[src/rtl/credit_step_sequencer.sv]
// Coin-credit accumulator driving a wrapping step counter with a 7-segment view of the step.
// Supports normal, free, hold and refund modes; denied advances and credit saturation are flagged.
module credit_step_sequencer #(
  parameter int CREDIT_W       = 4,
  parameter int N_STEPS        = 8,
  parameter int PRICE          = 1,
  parameter int SEG_ACTIVE_LOW = 0
) (
  input  logic                       clk,
  input  logic                       rst,
  input  logic                       coin_valid,
  input  logic [CREDIT_W-1:0]        coin_value,
  input  logic                       advance,
  input  logic [1:0]                 mode,
  output logic [CREDIT_W-1:0]        credit,
  output logic                       has_credit,
  output logic [$clog2(N_STEPS)-1:0] step,
  output logic [6:0]                 seg,
  output logic                       wrap,
  output logic                       deny,
  output logic                       overflow,
  output logic                       refund_valid,
  output logic [CREDIT_W-1:0]        refund_amount
);

  localparam int STEP_W = $clog2(N_STEPS);
  localparam logic [CREDIT_W-1:0] PRICE_C   = CREDIT_W'(PRICE);
  localparam logic [STEP_W-1:0]   LAST_STEP = STEP_W'(N_STEPS - 1);

  typedef enum logic [1:0] {
    MODE_NORMAL = 2'b00,
    MODE_FREE   = 2'b01,
    MODE_HOLD   = 2'b10,
    MODE_REFUND = 2'b11
  } mode_t;

  mode_t               op;
  logic                adv_q;
  logic                adv_edge;
  logic                pay;
  logic                step_go;
  logic                refund_go;
  logic [CREDIT_W-1:0] coin_add;
  logic [CREDIT_W:0]   base;
  logic [CREDIT_W:0]   sum;
  logic [6:0]          glyph;

  assign op         = mode_t'(mode);
  assign has_credit = (credit >= PRICE_C);

  // Legality uses the registered credit only; the price comes off before the coin is added.
  always_comb begin
    adv_edge  = advance & ~adv_q;
    coin_add  = coin_valid ? coin_value : '0;
    pay       = 1'b0;
    step_go   = 1'b0;
    refund_go = 1'b0;
    case (op)
      MODE_NORMAL: begin
        pay     = adv_edge && (credit >= PRICE_C);
        step_go = pay;
      end
      MODE_FREE:   step_go = adv_edge;
      MODE_HOLD:   step_go = 1'b0;
      MODE_REFUND: begin
        refund_go = (credit != '0);
        coin_add  = '0;
      end
      default:     step_go = 1'b0;
    endcase
    base = pay ? {1'b0, credit - PRICE_C} : {1'b0, credit};
    sum  = base + {1'b0, coin_add};
  end

  always_ff @(posedge clk) begin
    adv_q <= advance;
    if (rst) begin
      credit        <= '0;
      step          <= '0;
      overflow      <= 1'b0;
      wrap          <= 1'b0;
      deny          <= 1'b0;
      refund_valid  <= 1'b0;
      refund_amount <= '0;
    end else begin
      wrap          <= 1'b0;
      deny          <= (op == MODE_NORMAL) && adv_edge && !pay;
      refund_valid  <= refund_go;
      refund_amount <= refund_go ? credit : '0;
      if (refund_go) begin
        credit   <= '0;
        overflow <= 1'b0;
      end else if (sum[CREDIT_W]) begin
        credit   <= '1;
        overflow <= 1'b1;
      end else begin
        credit <= sum[CREDIT_W-1:0];
      end
      if (step_go) begin
        if (step == LAST_STEP) begin
          step <= '0;
          wrap <= 1'b1;
        end else begin
          step <= step + STEP_W'(1);
        end
      end
    end
  end

  always_comb begin
    case (4'(step))
      4'h0: glyph = 7'b0111111;
      4'h1: glyph = 7'b0000110;
      4'h2: glyph = 7'b1011011;
      4'h3: glyph = 7'b1001111;
      4'h4: glyph = 7'b1100110;
      4'h5: glyph = 7'b1101101;
      4'h6: glyph = 7'b1111101;
      4'h7: glyph = 7'b0000111;
      4'h8: glyph = 7'b1111111;
      4'h9: glyph = 7'b1101111;
      4'hA: glyph = 7'b1110111;
      4'hB: glyph = 7'b1111100;
      4'hC: glyph = 7'b0111001;
      4'hD: glyph = 7'b1011110;
      4'hE: glyph = 7'b1111001;
      default: glyph = 7'b1110001;
    endcase
  end

  assign seg = (SEG_ACTIVE_LOW != 0) ? ~glyph : glyph;

endmodule

[config.mk]
export PLATFORM = ihp-sg13g2
export DESIGN_NAME = credit_step_sequencer
export DESIGN_NICKNAME = d
export VERILOG_FILES = /design/src/rtl/credit_step_sequencer.sv
export SDC_FILE = /design/constraint.sdc
export NUM_CORES = 1
export LEC_CHECK = 0
export BUFFER_PORTS_ARGS = -buffer_cell sg13g2_buf_4
export CAP_MARGIN = 40
export CELL_PAD_IN_SITES_DETAIL_PLACEMENT = 0
export CELL_PAD_IN_SITES_GLOBAL_PLACEMENT = 2
export CORE_MARGIN = 22
export CORE_UTILIZATION = 30
export DETAILED_ROUTE_END_ITERATION = 10
export PLACE_DENSITY = 0.81
export SKIP_CTS_REPAIR_TIMING = 1
export SLEW_MARGIN = 20
export SYNTH_ARGS = -nofsm -noshare
export SYNTH_HDL_FRONTEND = slang
export SYNTH_SLANG_ARGS = --single-unit
[constraint.sdc]
create_clock -name clk -period 1.2 [get_ports clk]
set_input_delay 0.24 -clock clk [delete_from_list [all_inputs] [get_ports clk]]
set_output_delay 0.24 -clock clk [all_outputs]
set_load 0.02 [all_outputs]
[ihp-sg13g2_excerpts/config.mk]
# From ihp-sg13g2/config.mk (excerpt)
# The design's config.mk overrides what is set with ?=.
export DONT_USE_CELLS += \
sg13g2_lgcp_1 \
sg13g2_sighold \
sg13g2_slgcp_1 \
sg13g2_dfrbp_2
export CORE_MARGIN ?= 17.5
export PLACE_DENSITY ?= 0.65
export MIN_ROUTING_LAYER    ?= Metal2
export MAX_ROUTING_LAYER    ?= Metal5
[ihp-sg13g2_excerpts/tech.lef]
# From ihp-sg13g2/lef/sg13g2_tech.lef (excerpt)
LAYER Metal2
  TYPE ROUTING ;
  DIRECTION VERTICAL ;
  PITCH 0.48 ;
  WIDTH 0.20 ;
END Metal2
LAYER Metal3
  TYPE ROUTING ;
  DIRECTION HORIZONTAL ;
  PITCH 0.42 ;
  WIDTH 0.20 ;
END Metal3
LAYER Metal4
  TYPE ROUTING ;
  DIRECTION VERTICAL ;
  PITCH 0.48 ;
  WIDTH 0.20 ;
END Metal4
LAYER Metal5
  TYPE ROUTING ;
  DIRECTION HORIZONTAL ;
  PITCH 0.42 ;
  WIDTH 0.20 ;
END Metal5
# From ihp-sg13g2/lef/sg13g2_stdcell.lef (excerpt)
SITE CoreSite
  CLASS CORE ;
  SIZE 0.48 BY 3.78 ;
END CoreSite
[ihp-sg13g2_excerpts/setRC.tcl]
# From ihp-sg13g2/setRC.tcl (excerpt)
# kohm/um and pF/um, for estimates until the routed wires are extracted.
set_layer_rc -layer Metal2 -resistance 2.53519E-03 -capacitance 1.69121E-04
set_layer_rc -layer Metal3 -resistance 1.54329E-03 -capacitance 1.82832E-04
set_layer_rc -layer Metal4 -resistance 6.31424E-04 -capacitance 1.66454E-04
set_layer_rc -layer Metal5 -resistance 6.84051E-04 -capacitance 8.57431E-05
set_wire_rc -signal -resistance 2.07259E-03 -capacitance 1.73072E-04
set_wire_rc -clock -resistance 2.48603E-03 -capacitance 1.44812E-04
[ihp-sg13g2_excerpts/cells.lib]
/* Parts of the Liberty data used for synthesis and timing (excerpt, values as in the source).
   Cells: for some kinds of gate, the type with the most total area after synthesis (run 1). Some
   cells of the worst setup path after synthesis (run 1) are included. Delay tables are given for
   some arcs of that path. Of an arc's conditions, only those that set its delay on the path are
   kept. The other tables are samples, cut to their first index points. Everything else is left out.
   */
/* ihp-sg13g2/lib/sg13g2_stdcell_typ_1p20V_25C.lib */
library (sg13g2_stdcell_typ_1p20V_25C) {
  delay_model : table_lookup;
  capacitive_load_unit (1,pf);
  leakage_power_unit : "1pW";
  time_unit : "1ns";
  voltage_unit : "1V";
  nom_temperature : 25;
  nom_voltage : 1.2;
  operating_conditions (sg13g2_stdcell_typ_1p20V_25C) {
    process : 1;
    temperature : 25;
    voltage : 1.2;
  }
  power_lut_template (POWER_7x7ds1) {
    variable_1 : input_transition_time;
    variable_2 : total_output_net_capacitance;
  }
  lu_table_template (TIMING_DELAY_7x7ds1) {
    variable_1 : input_net_transition;
    variable_2 : total_output_net_capacitance;
  }
  power_lut_template (passive_POWER_7x1ds1) {
    variable_1 : input_transition_time;
  }
  cell (sg13g2_a21oi_1) {
    area : 9.072;
    cell_leakage_power : 114.477;
    pin (Y) {
      direction : "output";
      function : "!((A1*A2)+B1)";
      internal_power () {
        related_pin : "B1";
        rise_power (POWER_7x7ds1) {
          index_1 ("0.0186, 0.0966, 0.174");
          index_2 ("0.001, 0.0234");
          values ( \
            "0.00220478, 0.00264468", \
            "0.00214634, 0.00240001", \
            "0.00229774, 0.00232475" \
          );
        }
      }
    }
    pin (A1) {
      direction : "input";
      capacitance : 0.00301392;
      rise_capacitance : 0.00298592;
      fall_capacitance : 0.00304192;
    }
    pin (A2) {
      direction : "input";
      capacitance : 0.00304949;
      rise_capacitance : 0.00309582;
      fall_capacitance : 0.00300316;
    }
    pin (B1) {
      direction : "input";
      capacitance : 0.00287829;
      rise_capacitance : 0.0029488;
      fall_capacitance : 0.00280779;
    }
  }
  cell (sg13g2_dfrbpq_1) {
    area : 48.9888;
    cell_leakage_power : 510.516;
    pin (Q) {
      direction : "output";
      function : "IQ";
      timing () {
        related_pin : "CLK";
        timing_sense : non_unate;
        timing_type : rising_edge;
        cell_fall (TIMING_DELAY_7x7ds1) {
          index_1 ("0.0186, 0.0966, 0.174, 0.3294, 0.6408, 1.263, 2.5074");
          index_2 ("0.001, 0.0234, 0.039, 0.0648, 0.108, 0.18, 0.3");
          values ( \
            "0.154285, 0.209118, 0.243731, 0.300859, 0.396453, 0.555453, 0.820278", \
            "0.191894, 0.246853, 0.281603, 0.338701, 0.434144, 0.593605, 0.857955", \
            "0.217177, 0.272107, 0.306819, 0.363899, 0.459339, 0.618299, 0.883161", \
            "0.253708, 0.308658, 0.343414, 0.400468, 0.495945, 0.654813, 0.919667", \
            "0.304544, 0.359502, 0.394272, 0.451322, 0.546755, 0.705678, 0.97054", \
            "0.373717, 0.428682, 0.463415, 0.520528, 0.615938, 0.774976, 1.03977", \
            "0.460282, 0.51517, 0.549932, 0.607023, 0.702482, 0.861511, 1.12629" \
          );
        }
      }
    }
    pin (CLK) {
      direction : "input";
      capacitance : 0.00276968;
      rise_capacitance : 0.00296935;
      fall_capacitance : 0.00253673;
      internal_power () {
        rise_power (passive_POWER_7x1ds1) {
          index_1 ("0.0186, 0.0966");
          values ( \
            "0.0110468, 0.0106605" \
          );
        }
      }
    }
    pin (D) {
      direction : "input";
      capacitance : 0.00141962;
      rise_capacitance : 0.00140953;
      fall_capacitance : 0.00142972;
    }
    pin (RESET_B) {
      direction : "input";
      capacitance : 0.00508666;
      rise_capacitance : 0.00509659;
      fall_capacitance : 0.00507838;
    }
    ff (IQ,IQN) {
      clear : "RESET_B'";
      clocked_on : "CLK";
      next_state : "D";
    }
  }
  cell (sg13g2_mux2_1) {
    area : 18.144;
    pin (X) {
      direction : "output";
      function : "(!S*A0)+(S*A1)";
      timing () {
        related_pin : "S";
        timing_sense : negative_unate;
        timing_type : combinational;
        when : "(A0 * !A1)";
        cell_fall (TIMING_DELAY_7x7ds1) {
          index_1 ("0.0186, 0.0966, 0.174, 0.3294, 0.6408, 1.263, 2.5074");
          index_2 ("0.001, 0.0234, 0.039, 0.0648, 0.108, 0.18, 0.3");
          values ( \
            "0.138607, 0.204684, 0.240811, 0.299048, 0.395457, 0.555442, 0.821987", \
            "0.171992, 0.237997, 0.274246, 0.332492, 0.428918, 0.58914, 0.855724", \
            "0.193266, 0.259153, 0.295551, 0.353757, 0.450214, 0.610351, 0.876965", \
            "0.223782, 0.289763, 0.326061, 0.384371, 0.480781, 0.640974, 0.90745", \
            "0.268417, 0.334422, 0.370815, 0.429111, 0.525507, 0.685743, 0.952196", \
            "0.330238, 0.396961, 0.433315, 0.491585, 0.588106, 0.748273, 1.01484", \
            "0.412935, 0.481315, 0.517845, 0.576458, 0.672935, 0.833431, 1.0999" \
          );
        }
      }
    }
    pin (A0) {
      direction : "input";
      capacitance : 0.00278055;
      rise_capacitance : 0.00282301;
      fall_capacitance : 0.00273808;
    }
    pin (A1) {
      direction : "input";
      capacitance : 0.00288461;
      rise_capacitance : 0.0029269;
      fall_capacitance : 0.00284232;
    }
    pin (S) {
      direction : "input";
      capacitance : 0.00505031;
      rise_capacitance : 0.00509659;
      fall_capacitance : 0.00500403;
    }
  }
  cell (sg13g2_nor3_1) {
    area : 9.072;
    cell_leakage_power : 95.0841;
    pin (Y) {
      direction : "output";
      function : "!(A+B+C)";
    }
    pin (A) {
      direction : "input";
      capacitance : 0.00301098;
      rise_capacitance : 0.00297013;
      fall_capacitance : 0.00305182;
    }
    pin (B) {
      direction : "input";
      capacitance : 0.00302226;
      rise_capacitance : 0.00301265;
      fall_capacitance : 0.00303188;
    }
    pin (C) {
      direction : "input";
      capacitance : 0.00289876;
      rise_capacitance : 0.00297618;
      fall_capacitance : 0.00282134;
    }
  }
  cell (sg13g2_o21ai_1) {
    area : 9.072;
    cell_leakage_power : 126.64;
    pin (Y) {
      direction : "output";
      function : "!((A1+A2)*B1)";
    }
    pin (A1) {
      direction : "input";
      capacitance : 0.00337155;
      rise_capacitance : 0.00346418;
      fall_capacitance : 0.00327892;
    }
    pin (A2) {
      direction : "input";
      capacitance : 0.0033406;
      rise_capacitance : 0.00352754;
      fall_capacitance : 0.00315366;
    }
    pin (B1) {
      direction : "input";
      capacitance : 0.00320963;
      rise_capacitance : 0.00329962;
      fall_capacitance : 0.00311964;
    }
  }
  cell (sg13g2_or4_2) {
    area : 16.3296;
    pin (X) {
      direction : "output";
      function : "(A+B+C+D)";
      timing () {
        related_pin : "A";
        timing_sense : positive_unate;
        timing_type : combinational;
        cell_fall (TIMING_DELAY_7x7ds1) {
          index_1 ("0.0186, 0.0966, 0.174, 0.3294, 0.6408, 1.263, 2.5074");
          index_2 ("0.001, 0.0468, 0.078, 0.1296, 0.216, 0.36, 0.6");
          values ( \
            "0.231704, 0.337034, 0.381946, 0.44824, 0.549246, 0.711606, 0.978363", \
            "0.257882, 0.363022, 0.408834, 0.474358, 0.575963, 0.738048, 1.00524", \
            "0.277402, 0.382876, 0.428377, 0.494364, 0.595534, 0.757655, 1.02502", \
            "0.308257, 0.41523, 0.461024, 0.527052, 0.628654, 0.791036, 1.05802", \
            "0.353279, 0.464788, 0.511382, 0.578725, 0.681198, 0.844107, 1.11099", \
            "0.411252, 0.531537, 0.581411, 0.650754, 0.754526, 0.918402, 1.1859", \
            "0.483529, 0.621917, 0.676119, 0.751509, 0.859972, 1.0252, 1.2936" \
          );
        }
      }
    }
    pin (A) {
      direction : "input";
      capacitance : 0.00256792;
      rise_capacitance : 0.0025786;
      fall_capacitance : 0.00255723;
    }
    pin (B) {
      direction : "input";
      capacitance : 0.00249513;
      rise_capacitance : 0.00252724;
      fall_capacitance : 0.00246302;
    }
    pin (C) {
      direction : "input";
      capacitance : 0.0024635;
      rise_capacitance : 0.00251222;
      fall_capacitance : 0.00241478;
    }
    pin (D) {
      direction : "input";
      capacitance : 0.00237806;
      rise_capacitance : 0.00248319;
      fall_capacitance : 0.00227294;
    }
  }
}
# Yosys cells after proc, flatten, opt, wreduce, memory -nomap -nowiden

Memory sizes are Yosys's and may differ from the RTL's. A register that Yosys moved wholly into a read port is not among the register bits.
Cells that the tools add are included.

Add/sub/neg operators: 3
Muxes and demuxes: 11
Reduce and logical (&&, ||, !) cells: 9
Equal/unequal tests: 3
$lt $le $gt $ge: 1
Bitwise operators: 4

Operator list:

| cell                | number |
|---|---|
| $mux 4              | 4 |
| $mux 3              | 3 |
| $reduce_or 2->1     | 3 |
| $add 4x4->5         | 1 |
| $ge 4x1->1 const B  | 1 |
| $reduce_bool 4->1   | 1 |
| $sub 4x1->4 const B | 1 |
| $add 3x1->3 const B | 1 |
| $eq 3x3->1 const B  | 1 |
| $logic_and 1x1->1   | 3 |
| $mux 1              | 3 |
| $not 1->1           | 3 |
| $eq 2x1->1 const B  | 1 |
| $eq 2x2->1 const B  | 1 |
| $logic_not 2->1     | 1 |
| $pmux 1 s2          | 1 |
| $and 1x1->1         | 1 |
| $logic_not 1->1     | 1 |

Flip-flop bits (word level): 16
Logic and storage cells: 40
Memories kept: 1
Output and inout bits: 23
ROM bits: 56
Bits of input ports: 10

Memories:

| memory           | depth | bits a word | rd ports | clocked after Yosys merged registers in | wr ports | RTL line | RTL |
|---|---|---|---|---|---|---|---|
| (name not given) | 8     | 7           | 1        | 1                                       | 0        | 111      | `case (4'(step))` |

# Longest topological paths before layout

Gate-level depths: netlist (run 1).

Depth in word-level cells: 7
Mapped depth: 7
Depth with buffers taken out: 7

# Least setup slack after synthesis (run 1)

OpenSTA, ideal clock, no wires.

Path type: flip-flop to flip-flop
Start point: register credit[0]
End point: register seg[0] (netlist name)
Period minus slack after synthesis: 1.276 ns
Data arrival time: 1.148 ns
Required time: 1.072 ns
Library setup time: 0.128 ns
Buffers on the path: 0
Cell stages (with the launch flop): 7
Slack: -0.076 ns
Cell sequence: dfrbpq_1 or4_2 or2_1 nand3_1 a21o_2 mux2_1 a22oi_1

Longest elaborated chain between the ends: 5

Ends and longest elaborated chain:

| item                                  | RTL line | RTL |
|---|---|---|
| start, declared                       | 15       | `output logic [CREDIT_W-1:0] credit,` |
| start signal, assigned                | 97       | `credit <= sum[CREDIT_W-1:0];` |
| $ge 4x1->1                            | -        |  |
| via has_credit                        | 16       | `output logic has_credit,` |
| $logic_and 1x1->1                     | 60       | `pay = adv_edge && (credit >= PRICE_C);` |
| $pmux 1 s2                            | 58       | `case (op)` |
| $mux 3 (no source line) (2 in series) | -        |  |

The timed path passes the listed nets, and every way through them passes these cells.
A chain may end at the register's enable or synchronous reset.

# Final worst setup path (run 1)

Start point: register credit[0]
End point: register seg[3] (netlist name)

Longest elaborated chain between the ends: 5

Ends and longest elaborated chain:

| item                                  | RTL line |
|---|---|
| $ge 4x1->1                            | 60 |
| $logic_and 1x1->1                     | 60 |
| $pmux 1 s2                            | 58 |
| $mux 3 (no source line) (2 in series) | - |

Every way passes these cells.

# The excerpt's cells in the synthesized netlist (run 1)

Instances and area:

| library cell                  | number | area of all instances (µm²) |
|---|---|---|
| dfrbpq_1                      | 23     | 1126.7 |
| a21oi_1                       | 12     | 108.9 |
| nor3_1                        | 10     | 90.7 |
| o21ai_1                       | 9      | 81.6 |
| mux2_1                        | 4      | 72.6 |
| or4_2                         | 1      | 16.3 |
| types not in the excerpt (27) | 96     | 908.7 |
| total                         | 155    | 2405.6 |

# Cell delays on the worst setup path before layout (run 1)

OpenSTA, ideal clock, no wires.

Path type: flip-flop to flip-flop
Clock arrival at the launching flip-flop: 0.0000 ns

Arc by arc:

| library cell | pins     | transitions  | slew at the input (ns) | fanout | output load (pF) | cell delay (ns) |
|---|---|---|---|---|---|---|
| dfrbpq_1     | CLK -> Q | rise -> fall | 0.0000                 | 9      | 0.0437           | 0.2451 |
| or4_2        | A -> X   | fall -> fall | 0.1391                 | 5      | 0.0336           | 0.3437 |
| or2_1        | B -> X   | fall -> fall | 0.1040                 | 2      | 0.0057           | 0.1340 |
| nand3_1      | C -> Y   | fall -> rise | 0.0374                 | 1      | 0.0029           | 0.0445 |
| a21o_2       | A2 -> X  | rise -> rise | 0.0353                 | 5      | 0.0256           | 0.1389 |
| mux2_1       | S -> X   | rise -> fall | 0.0686                 | 2      | 0.0062           | 0.1755 |
| a22oi_1      | A1 -> Y  | fall -> rise | 0.0454                 | 1      | 0.0014           | 0.0661 |

Data arrival time: 1.1479 ns
Required time: 1.0716 ns
Slack: -0.0762 ns

==> out/metrics.csv, run 1 <==
metric,value,unit
vias per cell,5.56,
"Slew Viols, Final",0,
"Hold Violations, Final",0,
vias,1450,
Mapped Avg Cell Area,15.5,um2
Syn. warnings,1,
Post-Synthesis Cells,155,
largest net degree at the start of global routing,9,
port buffer count,32,
initial core utilization,31.0,%
CP max FO,5,
global-route wire length before repair,9040,um
CTS root buf,buf_4,
Finished Core Util,45.1,%
WL final,5580,um
fmax,0.792,GHz
relative slew slack,92.8,%
HP Start,advance,
CP startpoint kind,flip-flop,
Area Overhead vs Synth,45.5,%
row count,23,
RSZ-0062 raised after global routing,yes,
sequential share of power,58.9,%
Max-Cap Viols,0,
status,"finished, violations left",
post-route ant nets,0,
Final Cycle Share,105,%
Pwr Density,525,nW/um2
WL/cell,21.4,um
post-synth top area share,46.8,%
Gate power share,22.4,%
num tapcells,0,
CP required,1.26,ns
sequential-to-total area share from yosys stat,46.8,%
drt initial violations,126,
Clk pwr share,18.7,%
Sw Share,22.0,%
DRT Pass-1 Iters,4,
Hold Path Depth,1,
min Tclk post-route,1.26,ns
slew at the pin closest to its max-slew limit,0.180,ns
worst skew pair latency,0.20,ns
synthesized area,2410,um2
filler cell count,493,
maximum buffer depth of the clock tree,2,
flop2flop setup slack,-0.06,ns
CP Class,reg -> reg,
worst reg2reg path depth,7,
total track usage,4.57,%
#FFs+latches synth,23,
Die Wd,134,um
H-tree depth,2,
ant diodes,0,
max-fanout violation count,0,
TritonCTS clock tree,done,
Critical Path AT,1.32,ns
switching power,0.404,mW
Die Area,17800,um2
endpoints failing setup,11,
grt total ovfl,0,
Worst Clk Skew,0.0110,ns
worst vdd ir,3.53,mV
end of the worst register-to-register path,seg[3]$_DFF_P_,
Critical Path Source,credit[0]$_SDFF_PP0_,
Final HPWL DP,4490,um
synth top area cells,"dfrbpq_1 (47%), a21oi_1 (4.5%), nor3_1 (3.8%), nor2_1 (3.6%), o21ai_1 (3.4%)",
register clock-pin slew on the reported worst setup and hold paths,0.05,ns
reg2reg start,credit[0]$_SDFF_PP0_,
Leak Pwr,284,nW
initial antenna violation count,0,
vias in the first global route,1411,
Core ar.,7760,um2
routability cong.,0.484,
CTS sink cnt,23,
failing checks,setup timing,
Overall Power,1.84,mW
fin nets,270,
Top Ports,33,
Tightest Hold Check Type,in -> reg,
"Endpoint, Worst Hold",adv_q$_DFF_P_,
CTS Buf Count,5,
share of post-route cells with drive strength above 1,22.6,%
cell internal pwr,1.43,mW
die height,134,um
final worst-path setup slack,-0.0624,ns
DRC,0,
CP Capture Type,flip-flop,
unique cell type count in the Yosys netlist,33,
post-synth top area cell,dfrbpq_1,
-- stage by stage --
step	hold WS [ns]	worst slack [ns]	cells	TNS [ns]	area [um2]
global route	0.109	-0.130	261	-1.39	3500
CTS	0.123	-0.0753	256	-0.530	3420
finish	0.130	-0.0624	261	-0.416	3500
floorplan	0.272	-0.0184	177	-0.0368	2570
global placement	0.289	-0.127	248	-0.732	3330
detailed placement	0.299	-0.129	248	-0.900	3330
-- cells by family (layout without fill, tap and decap cells) --
logic type	Yosys count	count (layout)	share of synthesized area [%]
mux	4	4	3.02
other cells	1	23	0.302
buf+inv	18	102	5.13
simple gates	68	68	26.0
flops	23	23	46.8
xor+xnor	6	6	3.62
compound gates	35	35	15.1
-- cell usage after synthesis, drive strengths merged --
library cell   n
dfrbpq        23
a21oi         13
nor2          13
inv           12
nand2         12
nor3          10
o21ai          9
a22oi          7
nand3          7
and2           6
buf            6
nand4          5
xnor2          5
a21o           4
mux2           4
and3           3
nand2b         3
nor2b          3
a221oi         2
nand3b         2
or2            2
or4            2
tiehi          1
xor2           1
-- registers in the layout, summed over array words and instances, names as in the netlist --
signal / count
step: 3
overflow: 1
refund_amount: 4
credit: 4
wrap: 1
adv_q: 1
seg: 7
refund_valid: 1
deny: 1
-- cell type report --
type	count	area, um2	share of cell area (%)
flip-flops and latches	23	1130	32.3
tie cells	23	167	4.77
clock inverters	1	5.44	0.156
inverters	12	70.8	2.02
clock buffers	7	87.1	2.49
multi-input cells	113	1170	33.5
repair buffers	82	865	24.7
-- worst max-delay path: stages (launching register included) --
cell and delay, ns:
dfrbpq_2 0.20, buf_8 0.08, or4_2 0.27, or2_1 0.13, nand3_1 0.04, a21o_2 0.15, mux2_1 0.19, a22oi_1 0.09
-- worst max path at each step --
stage / to / slack (ns) / depth (start not counted)
final: seg[3]$_DFF_P_ / -0.06 / 7
after detailed placement: credit[3]$_SDFF_PP0_ / -0.13 / 9
after global routing: seg[3]$_DFF_P_ / -0.13 / 7
after floorplan: seg[0]$_DFF_P_ / -0.02 / 6
after global placement: credit[3]$_SDFF_PP0_ / -0.13 / 9
after CTS: seg[3]$_DFF_P_ / -0.08 / 7
-- power by group through the flow --
stage	clock, mW	combinational [mW]	sequential, mW
floorplan	0	0.180	1.12
global placement	0	0.383	1.09
detailed placement	0	0.388	1.09
CTS	0.355	0.389	1.08
global route	0.391	0.453	1.08
finish	0.343	0.412	1.08
-- cells in the final DEF, fill, tap and decap left out, types with 7 or more instances in the layout --
cell,instances
tiehi,23
o21ai_1,9
nand2_1,9
a22oi_1,7
a21oi_1,10
nor3_1,9
inv_1,12
buf_1,45
nand3_1,7
dfrbpq_1,21
nor2_1,11
buf_4,39
-- metal layers --
layer / wire [um] / vias up / track usage, %
Metal3: 2090 / 64 / 6.03
Metal2: 3170 / 640 / 13.0
Metal5: 0 / - / 0
Metal1: - / 746 / -
Metal4: 317 / 0 / 0.133
No activity file was read; power rests on OpenSTA's default activity.
==> inputs of run 2 (changes only) <==
CORE_UTILIZATION = 31   (was 30)
PLACE_DENSITY = 0.83   (was 0.81)
==> run 2 against run 1 <==
The flow now finishes without violations; routed wire length fell by 7.0%; register-to-register slack improved by 0.09 ns; cell count fell by 4.6%; hold slack improved by 0.0040 ns; core utilization fell by 0.57 points; flip-flop and latch count did not move; non-clock buffer count fell by 12; die area fell by 2.2%; clock-buffer cell count did not move; global-route usage fell by 0.51 points.
==> out/metrics.csv, run 2 (synthesis results as in run 1) <==
metric,value,unit,change
HP Start,advance,,
sequential share of power,60.1,%,+1.2 points
register clock-pin slew on the reported worst setup and hold paths,0.05,ns,about the same
status,"finished, final reports clean",,
routability cong.,0.495,,+2.1%
initial core utilization,31.5,%,+0.51 points
vias,1329,,-8.3%
Die Wd,132,um,-1.1%
max incr delay on CP,0.20,ns,-0.07 ns
hold slack,0.134,ns,+0.00400 ns
Sw Share,21.5,%,-0.47 points
total track usage,4.06,%,-0.51 points
Leak Pwr,283,nW,-0.13%
row count,23,,unchanged
end of the worst register-to-register path,credit[1]$_SDFF_PP0_,,
max-fanout violation count,0,,unchanged
endpoints failing setup,0,,-11
reg2reg start,credit[0]$_SDFF_PP0_,,
Max-Cap Viols,0,,unchanged
cell internal pwr,1.42,mW,-1.1%
Multi-input gate area,1180,um2,+0.77%
WL final,5190,um,-7.0%
vias per cell,5.34,,-3.9%
num tapcells,0,,unchanged
drt initial violations,93,,-26%
CP Capture Type,flip-flop,,
CTS root buf,buf_4,,
DRC,0,,unchanged
DRT Pass-1 Iters,4,,unchanged
maximum buffer depth of the clock tree,2,,unchanged
cell family with most CP delay,compound AO/OA/AOI/OAI gates,,
RSZ-0062 raised after global routing,yes,,
min Tclk post-route,1.18,ns,-0.0855 ns
fin nets,258,,-4.4%
switching power,0.389,mW,-3.8%
Die Area,17400,um2,-2.2%
Clk pwr share,18.8,%,about the same
"commonest cells after routing, fill and taps aside","buf_4 (37), buf_1 (33), tiehi (23)",,
max FFs per register,7,,unchanged
Gate power share,21.2,%,-1.2 points
non-filler instance count after layout,249,,-4.6%
worst vdd ir,3.06,mV,-13%
worst skew pair latency,0.19,ns,about the same
CP Class,reg -> reg,,
CP startpoint kind,flip-flop,,
Pwr Density,531,nW/um2,+1.2%
share of post-route cells with drive strength above 1,24.9,%,+2.3 points
Area Overhead vs Synth,41.3,%,
WL/cell,20.8,um,-2.5%
final worst-path setup slack,0.0232,ns,+0.0855 ns
Buf/Inv on CP,2,,+1
CTS sink cnt,23,,unchanged
Core ar.,7640,um2,-1.6%
Final Cell Area,3400,um2,-2.9%
global-route wire length before repair,8010,um,-11%
Worst setup endpoint,credit[1]$_SDFF_PP0_,,
slew at the pin closest to its max-slew limit,0.186,ns,+0.00616 ns
CTS Buf Count,5,,unchanged
relative slew slack,92.6,%,-0.25 points
worst reg2reg path depth,8,,+1
TritonCTS clock tree,done,,
initial antenna violation count,0,,unchanged
grt total ovfl,0,,unchanged
post-route ant nets,0,,unchanged
Worst Clk Skew,0.00837,ns,-0.00264 ns
Levels on crit path,8,,+1
filler cell count,472,,-4.3%
Critical Path Source,credit[0]$_SDFF_PP0_,,
die height,132,um,-1.1%
CP required,1.26,ns,about the same
Final Cycle Share,98.1,%,-7.1 points
"Hold Violations, Final",0,,unchanged
"commonest non-fill, non-tap cell in the layout",buf_4,,
ant diodes,0,,unchanged
Post-DP Area,3240,um2,-2.5%
fmax,0.850,GHz,+7.3%
"Slew Viols, Final",0,,unchanged
Register Area,1130,um2,+0.16%
largest net degree at the start of global routing,9,,unchanged
setup TNS,0,ns,+0.416 ns
Overall Power,1.81,mW,-1.7%
Top Ports,33,,unchanged
Critical Path AT,1.24,ns,-0.08 ns
crit path cell chain,nor3_2 -> buf_1 -> buf_1 -> nand4_1 -> a22oi_1 -> o21ai_1 -> a22oi_1 -> a21oi_1,,
flop2flop setup slack,0.02,ns,+0.09 ns
"slowest stage cell, crit path",dfrbpq_2,,
Final HPWL DP,4320,um,-4.0%
pre-CTS setup slack,-0.155,ns,-0.0260 ns
Inst Count DP,238,,-4.0%
vias in the first global route,1350,,-4.3%
Tightest Hold Check Type,in -> reg,,
H-tree depth,2,,unchanged
CP max FO,4,,-1
port buffer count,32,,unchanged
Finished Core Util,44.5,%,-0.57 points
==> run 2: power by group through the flow <==
| stage | registers, mW | clock network (mW) | logic [mW] |
|---|---|---|---|
| 2_1_floorplan | 1.12 | 0 | 0.180 |
| 3_3_place_gp | 1.10 | 0 | 0.369 |
| 3_5_place_dp | 1.10 | 0 | 0.372 |
| 4_1_cts | 1.08 | 0.351 | 0.374 |
| 5_1_grt | 1.09 | 0.373 | 0.422 |
| 6_report | 1.08 | 0.339 | 0.382 |
==> run 2: final cells by class <==
type                    instances  area share (%)
clock buffers                   7            2.56
clock inverters                 1           0.160
inverters                      12            2.13
multi-input cells             113            34.8
flip-flops and latches         23            33.3
tie cells                      23            4.91
repair buffers                 70            22.1
==> run 2: how the worst min path moves through the flow <==
stage	endpoint	slack, ns	cells after the start
after floorplan	adv_q$_DFF_P_	0.27	0
final	adv_q$_DFF_P_	0.13	1
after global placement	overflow$_SDFFE_PP0P_	0.31	2
after detailed placement	overflow$_SDFFE_PP0P_	0.31	2
after CTS	adv_q$_DFF_P_	0.13	1
after global routing	adv_q$_DFF_P_	0.12	1
==> run 2: metal layers <==
| metal | wire length (um) | GRT usage [%] | share of wire (%) | vias to the layer above |
|---|---|---|---|---|
| Metal5 | 0 | 0 | 0 | - |
| Metal4 | 79 | 0.188 | 1.5 | 0 |
| Metal3 | 2220 | 6.41 | 43 | 19 |
| Metal2 | 2890 | 10.1 | 56 | 584 |
| Metal1 | - | - | - | 726 |
==> run 2: worst reg2reg max path, stage delays in order, from the launching register on <==
cell,delay [ns]
dfrbpq_2,0.20
nor3_2,0.10
buf_1,0.09
buf_1,0.06
nand4_1,0.13
a22oi_1,0.13
o21ai_1,0.07
a22oi_1,0.17
a21oi_1,0.10
==> inputs of run 3 (changes only) <==
CELL_PAD_IN_SITES_DETAIL_PLACEMENT = unset   (was 0)
CELL_PAD_IN_SITES_GLOBAL_PLACEMENT = unset   (was 2)
CORE_UTILIZATION = 35   (was 31)
PLACE_DENSITY = 0.65   (was 0.83)
==> run 3 against run 2 <==
Critical endpoint is now seg[6]$_DFF_P_; critical path type unchanged; routed wire length down 3.3%; register-to-register slack worse by 0.03 ns; cell count up 5.6%; global-route usage up 0.45 points; clock skew up 0.0015 ns; die area down 7.7%; cell area up 2.3%; the run now ends with setup timing unresolved; combinational power up 1%; clock power up 2%; hold slack worse by 0.0022 ns; setup slack worse by 0.029 ns.
==> out/metrics.csv, run 3 (synthesis results as in run 1) <==
metric,value,unit,change
CP Class,reg -> reg,,
vias per cell,5.17,,-3.2%
DRC,0,,unchanged
maximum buffer depth of the clock tree,2,,unchanged
worst skew pair latency,0.20,ns,about the same
"Slew Viols, Final",0,,unchanged
Max-Cap Viols,0,,unchanged
Die Wd,127,um,-3.9%
"commonest cells after routing, fill and taps aside","buf_1 (48), buf_4 (37), tiehi (23)",,
flop2flop setup slack,-0.006,ns,-0.03 ns
hold slack,0.132,ns,-0.00216 ns
initial core utilization,36.7,%,+5.2 points
CP max FO,5,,+1
RSZ-0062 raised after global routing,yes,,
CP required,1.25,ns,about the same
max-fanout violation count,0,,unchanged
register clock-pin slew on the reported worst setup and hold paths,0.05,ns,about the same
DRT Pass-1 Iters,4,,unchanged
Tightest Hold Check Type,in -> reg,,
Final Cell Area,3480,um2,+2.3%
worst reg2reg path depth,7,,-1
Final HPWL DP,4080,um,-5.6%
WL/cell,19.1,um,-8.5%
"commonest non-fill, non-tap cell in the layout",buf_1,,
worst vdd ir,2.73,mV,-11%
Top Ports,33,,unchanged
Buf/Inv on CP,1,,-1
CTS root buf,buf_4,,
TritonCTS clock tree,done,,
share of post-route cells with drive strength above 1,21.3,%,-3.6 points
relative slew slack,92.6,%,about the same
drt initial violations,49,,-47%
fin nets,272,,+5.4%
Hold Path Depth,1,,unchanged
endpoints failing setup,2,,+2
CP Capture Type,flip-flop,,
"Hold Violations, Final",0,,unchanged
Inst Count DP,249,,+4.6%
Pwr Density,522,nW/um2,-1.7%
Die Area,16100,um2,-7.7%
final worst-path setup slack,-0.00596,ns,-0.0291 ns
"slowest stage cell, crit path",or4_2,,
crit path cell chain,buf_1 -> or4_2 -> or2_1 -> nand3_1 -> a21o_2 -> a21oi_1 -> a221oi_1,,
largest net degree at the start of global routing,9,,unchanged
fmax,0.829,GHz,-2.4%
Core ar.,6550,um2,-14%
failing checks,setup timing,,
reg2reg start,credit[0]$_SDFF_PP0_,,
Post-DP Area,3320,um2,+2.5%
setup TNS,-0.00825,ns,-0.00825 ns
CTS Buf Count,5,,unchanged
total track usage,4.51,%,+0.45 points
end of the worst register-to-register path,seg[6]$_DFF_P_,,
status,"finished, violations left",,
slew at the pin closest to its max-slew limit,0.186,ns,+0.000216 ns
vias,1359,,+2.3%
vias in the first global route,1397,,+3.5%
Area Overhead vs Synth,44.6,%,
max incr delay on CP,0.22,ns,+0.02 ns
max FFs per register,7,,unchanged
row count,21,,-8.7%
H-tree depth,2,,unchanged
non-filler instance count after layout,263,,+5.6%
WL Metal3,2230,um,+0.27%
Worst Clk Skew,0.00983,ns,+0.00146 ns
port buffer count,32,,unchanged
post-route ant nets,0,,unchanged
cell family with most CP delay,compound AO/OA/AOI/OAI gates,,
ant diodes,0,,unchanged
WL final,5020,um,-3.3%
Metal4 WL,151,um,+91%
Critical Path AT,1.25,ns,about the same
Final Cycle Share,100,%,+2.4 points
routability cong.,0.497,,+0.40%
Leak Pwr,205,nW,-28%
CP startpoint kind,flip-flop,,
die height,127,um,-3.9%
Critical Path Source,credit[0]$_SDFF_PP0_,,
wl on Metal2,2640,um,-8.7%
HP Start,advance,,
initial antenna violation count,0,,unchanged
min Tclk post-route,1.21,ns,+0.0291 ns
grt total ovfl,0,,unchanged
num tapcells,0,,unchanged
CTS sink cnt,23,,unchanged
global-route wire length before repair,8130,um,+1.4%
"Endpoint, Worst Hold",adv_q$_DFF_P_,,
-- run 3: where the power goes --
| group | total [mW] | switching, mW | internal, mW |
|---|---|---|---|
| clock | 0.346 | 0.171 | 0.175 |
| sequential | 1.08 | 0.0203 | 1.06 |
| combinational | 0.386 | 0.204 | 0.181 |
| total | 1.82 | 0.395 | 1.42 |
-- run 3: worst max path at each step --
| stage | endpoint | slack, ns | depth (start not counted) |
|---|---|---|---|
| 3_5_place_dp | overflow$_SDFFE_PP0P_ | -0.1 | 8 |
| 5_1_grt | seg[0]$_DFF_P_ | -0.08 | 7 |
| 4_1_cts | overflow$_SDFFE_PP0P_ | -0.01 | 7 |
| 2_1_floorplan | seg[0]$_DFF_P_ | -0.02 | 6 |
| 6_report | seg[6]$_DFF_P_ | -0.006 | 7 |
| 3_3_place_gp | credit[1]$_SDFF_PP0_ | -0.11 | 8 |
-- run 3: per-stage QoR --
step / total power [mW] / worst slack [ns] / util (%)
6_report: 1.82 / -0.00596 / 53.1
5_1_grt: 1.90 / -0.0752 / 53.1
4_1_cts: 1.82 / -0.0131 / 52.1
3_5_place_dp: 1.48 / -0.0988 / 50.7
3_3_place_gp: 1.47 / -0.107 / 50.7
2_1_floorplan: 1.30 / -0.0184 / -
-- run 3: area by class of cell --
type                            instances  area (um2)
Clock buffer                            7        87.1
Clock inverter                          1        5.44
Fill cell                             415        3080
Inverter                               12        70.8
Multi-Input combinational cell        113        1160
Sequential cell                        23        1130
Tie cell                               23         167
Timing Repair Buffer                   84         853
-- run 3: routing by layer --
| metal | global-route usage (%) | up-vias | share of wire, % |
|---|---|---|---|
| Metal1 | - | 757 | - |
| Metal2 | 11.4 | 572 | 53 |
| Metal3 | 7.15 | 30 | 44 |
| Metal4 | 0 | 0 | 3.0 |
| Metal5 | 0 | - | 0 |
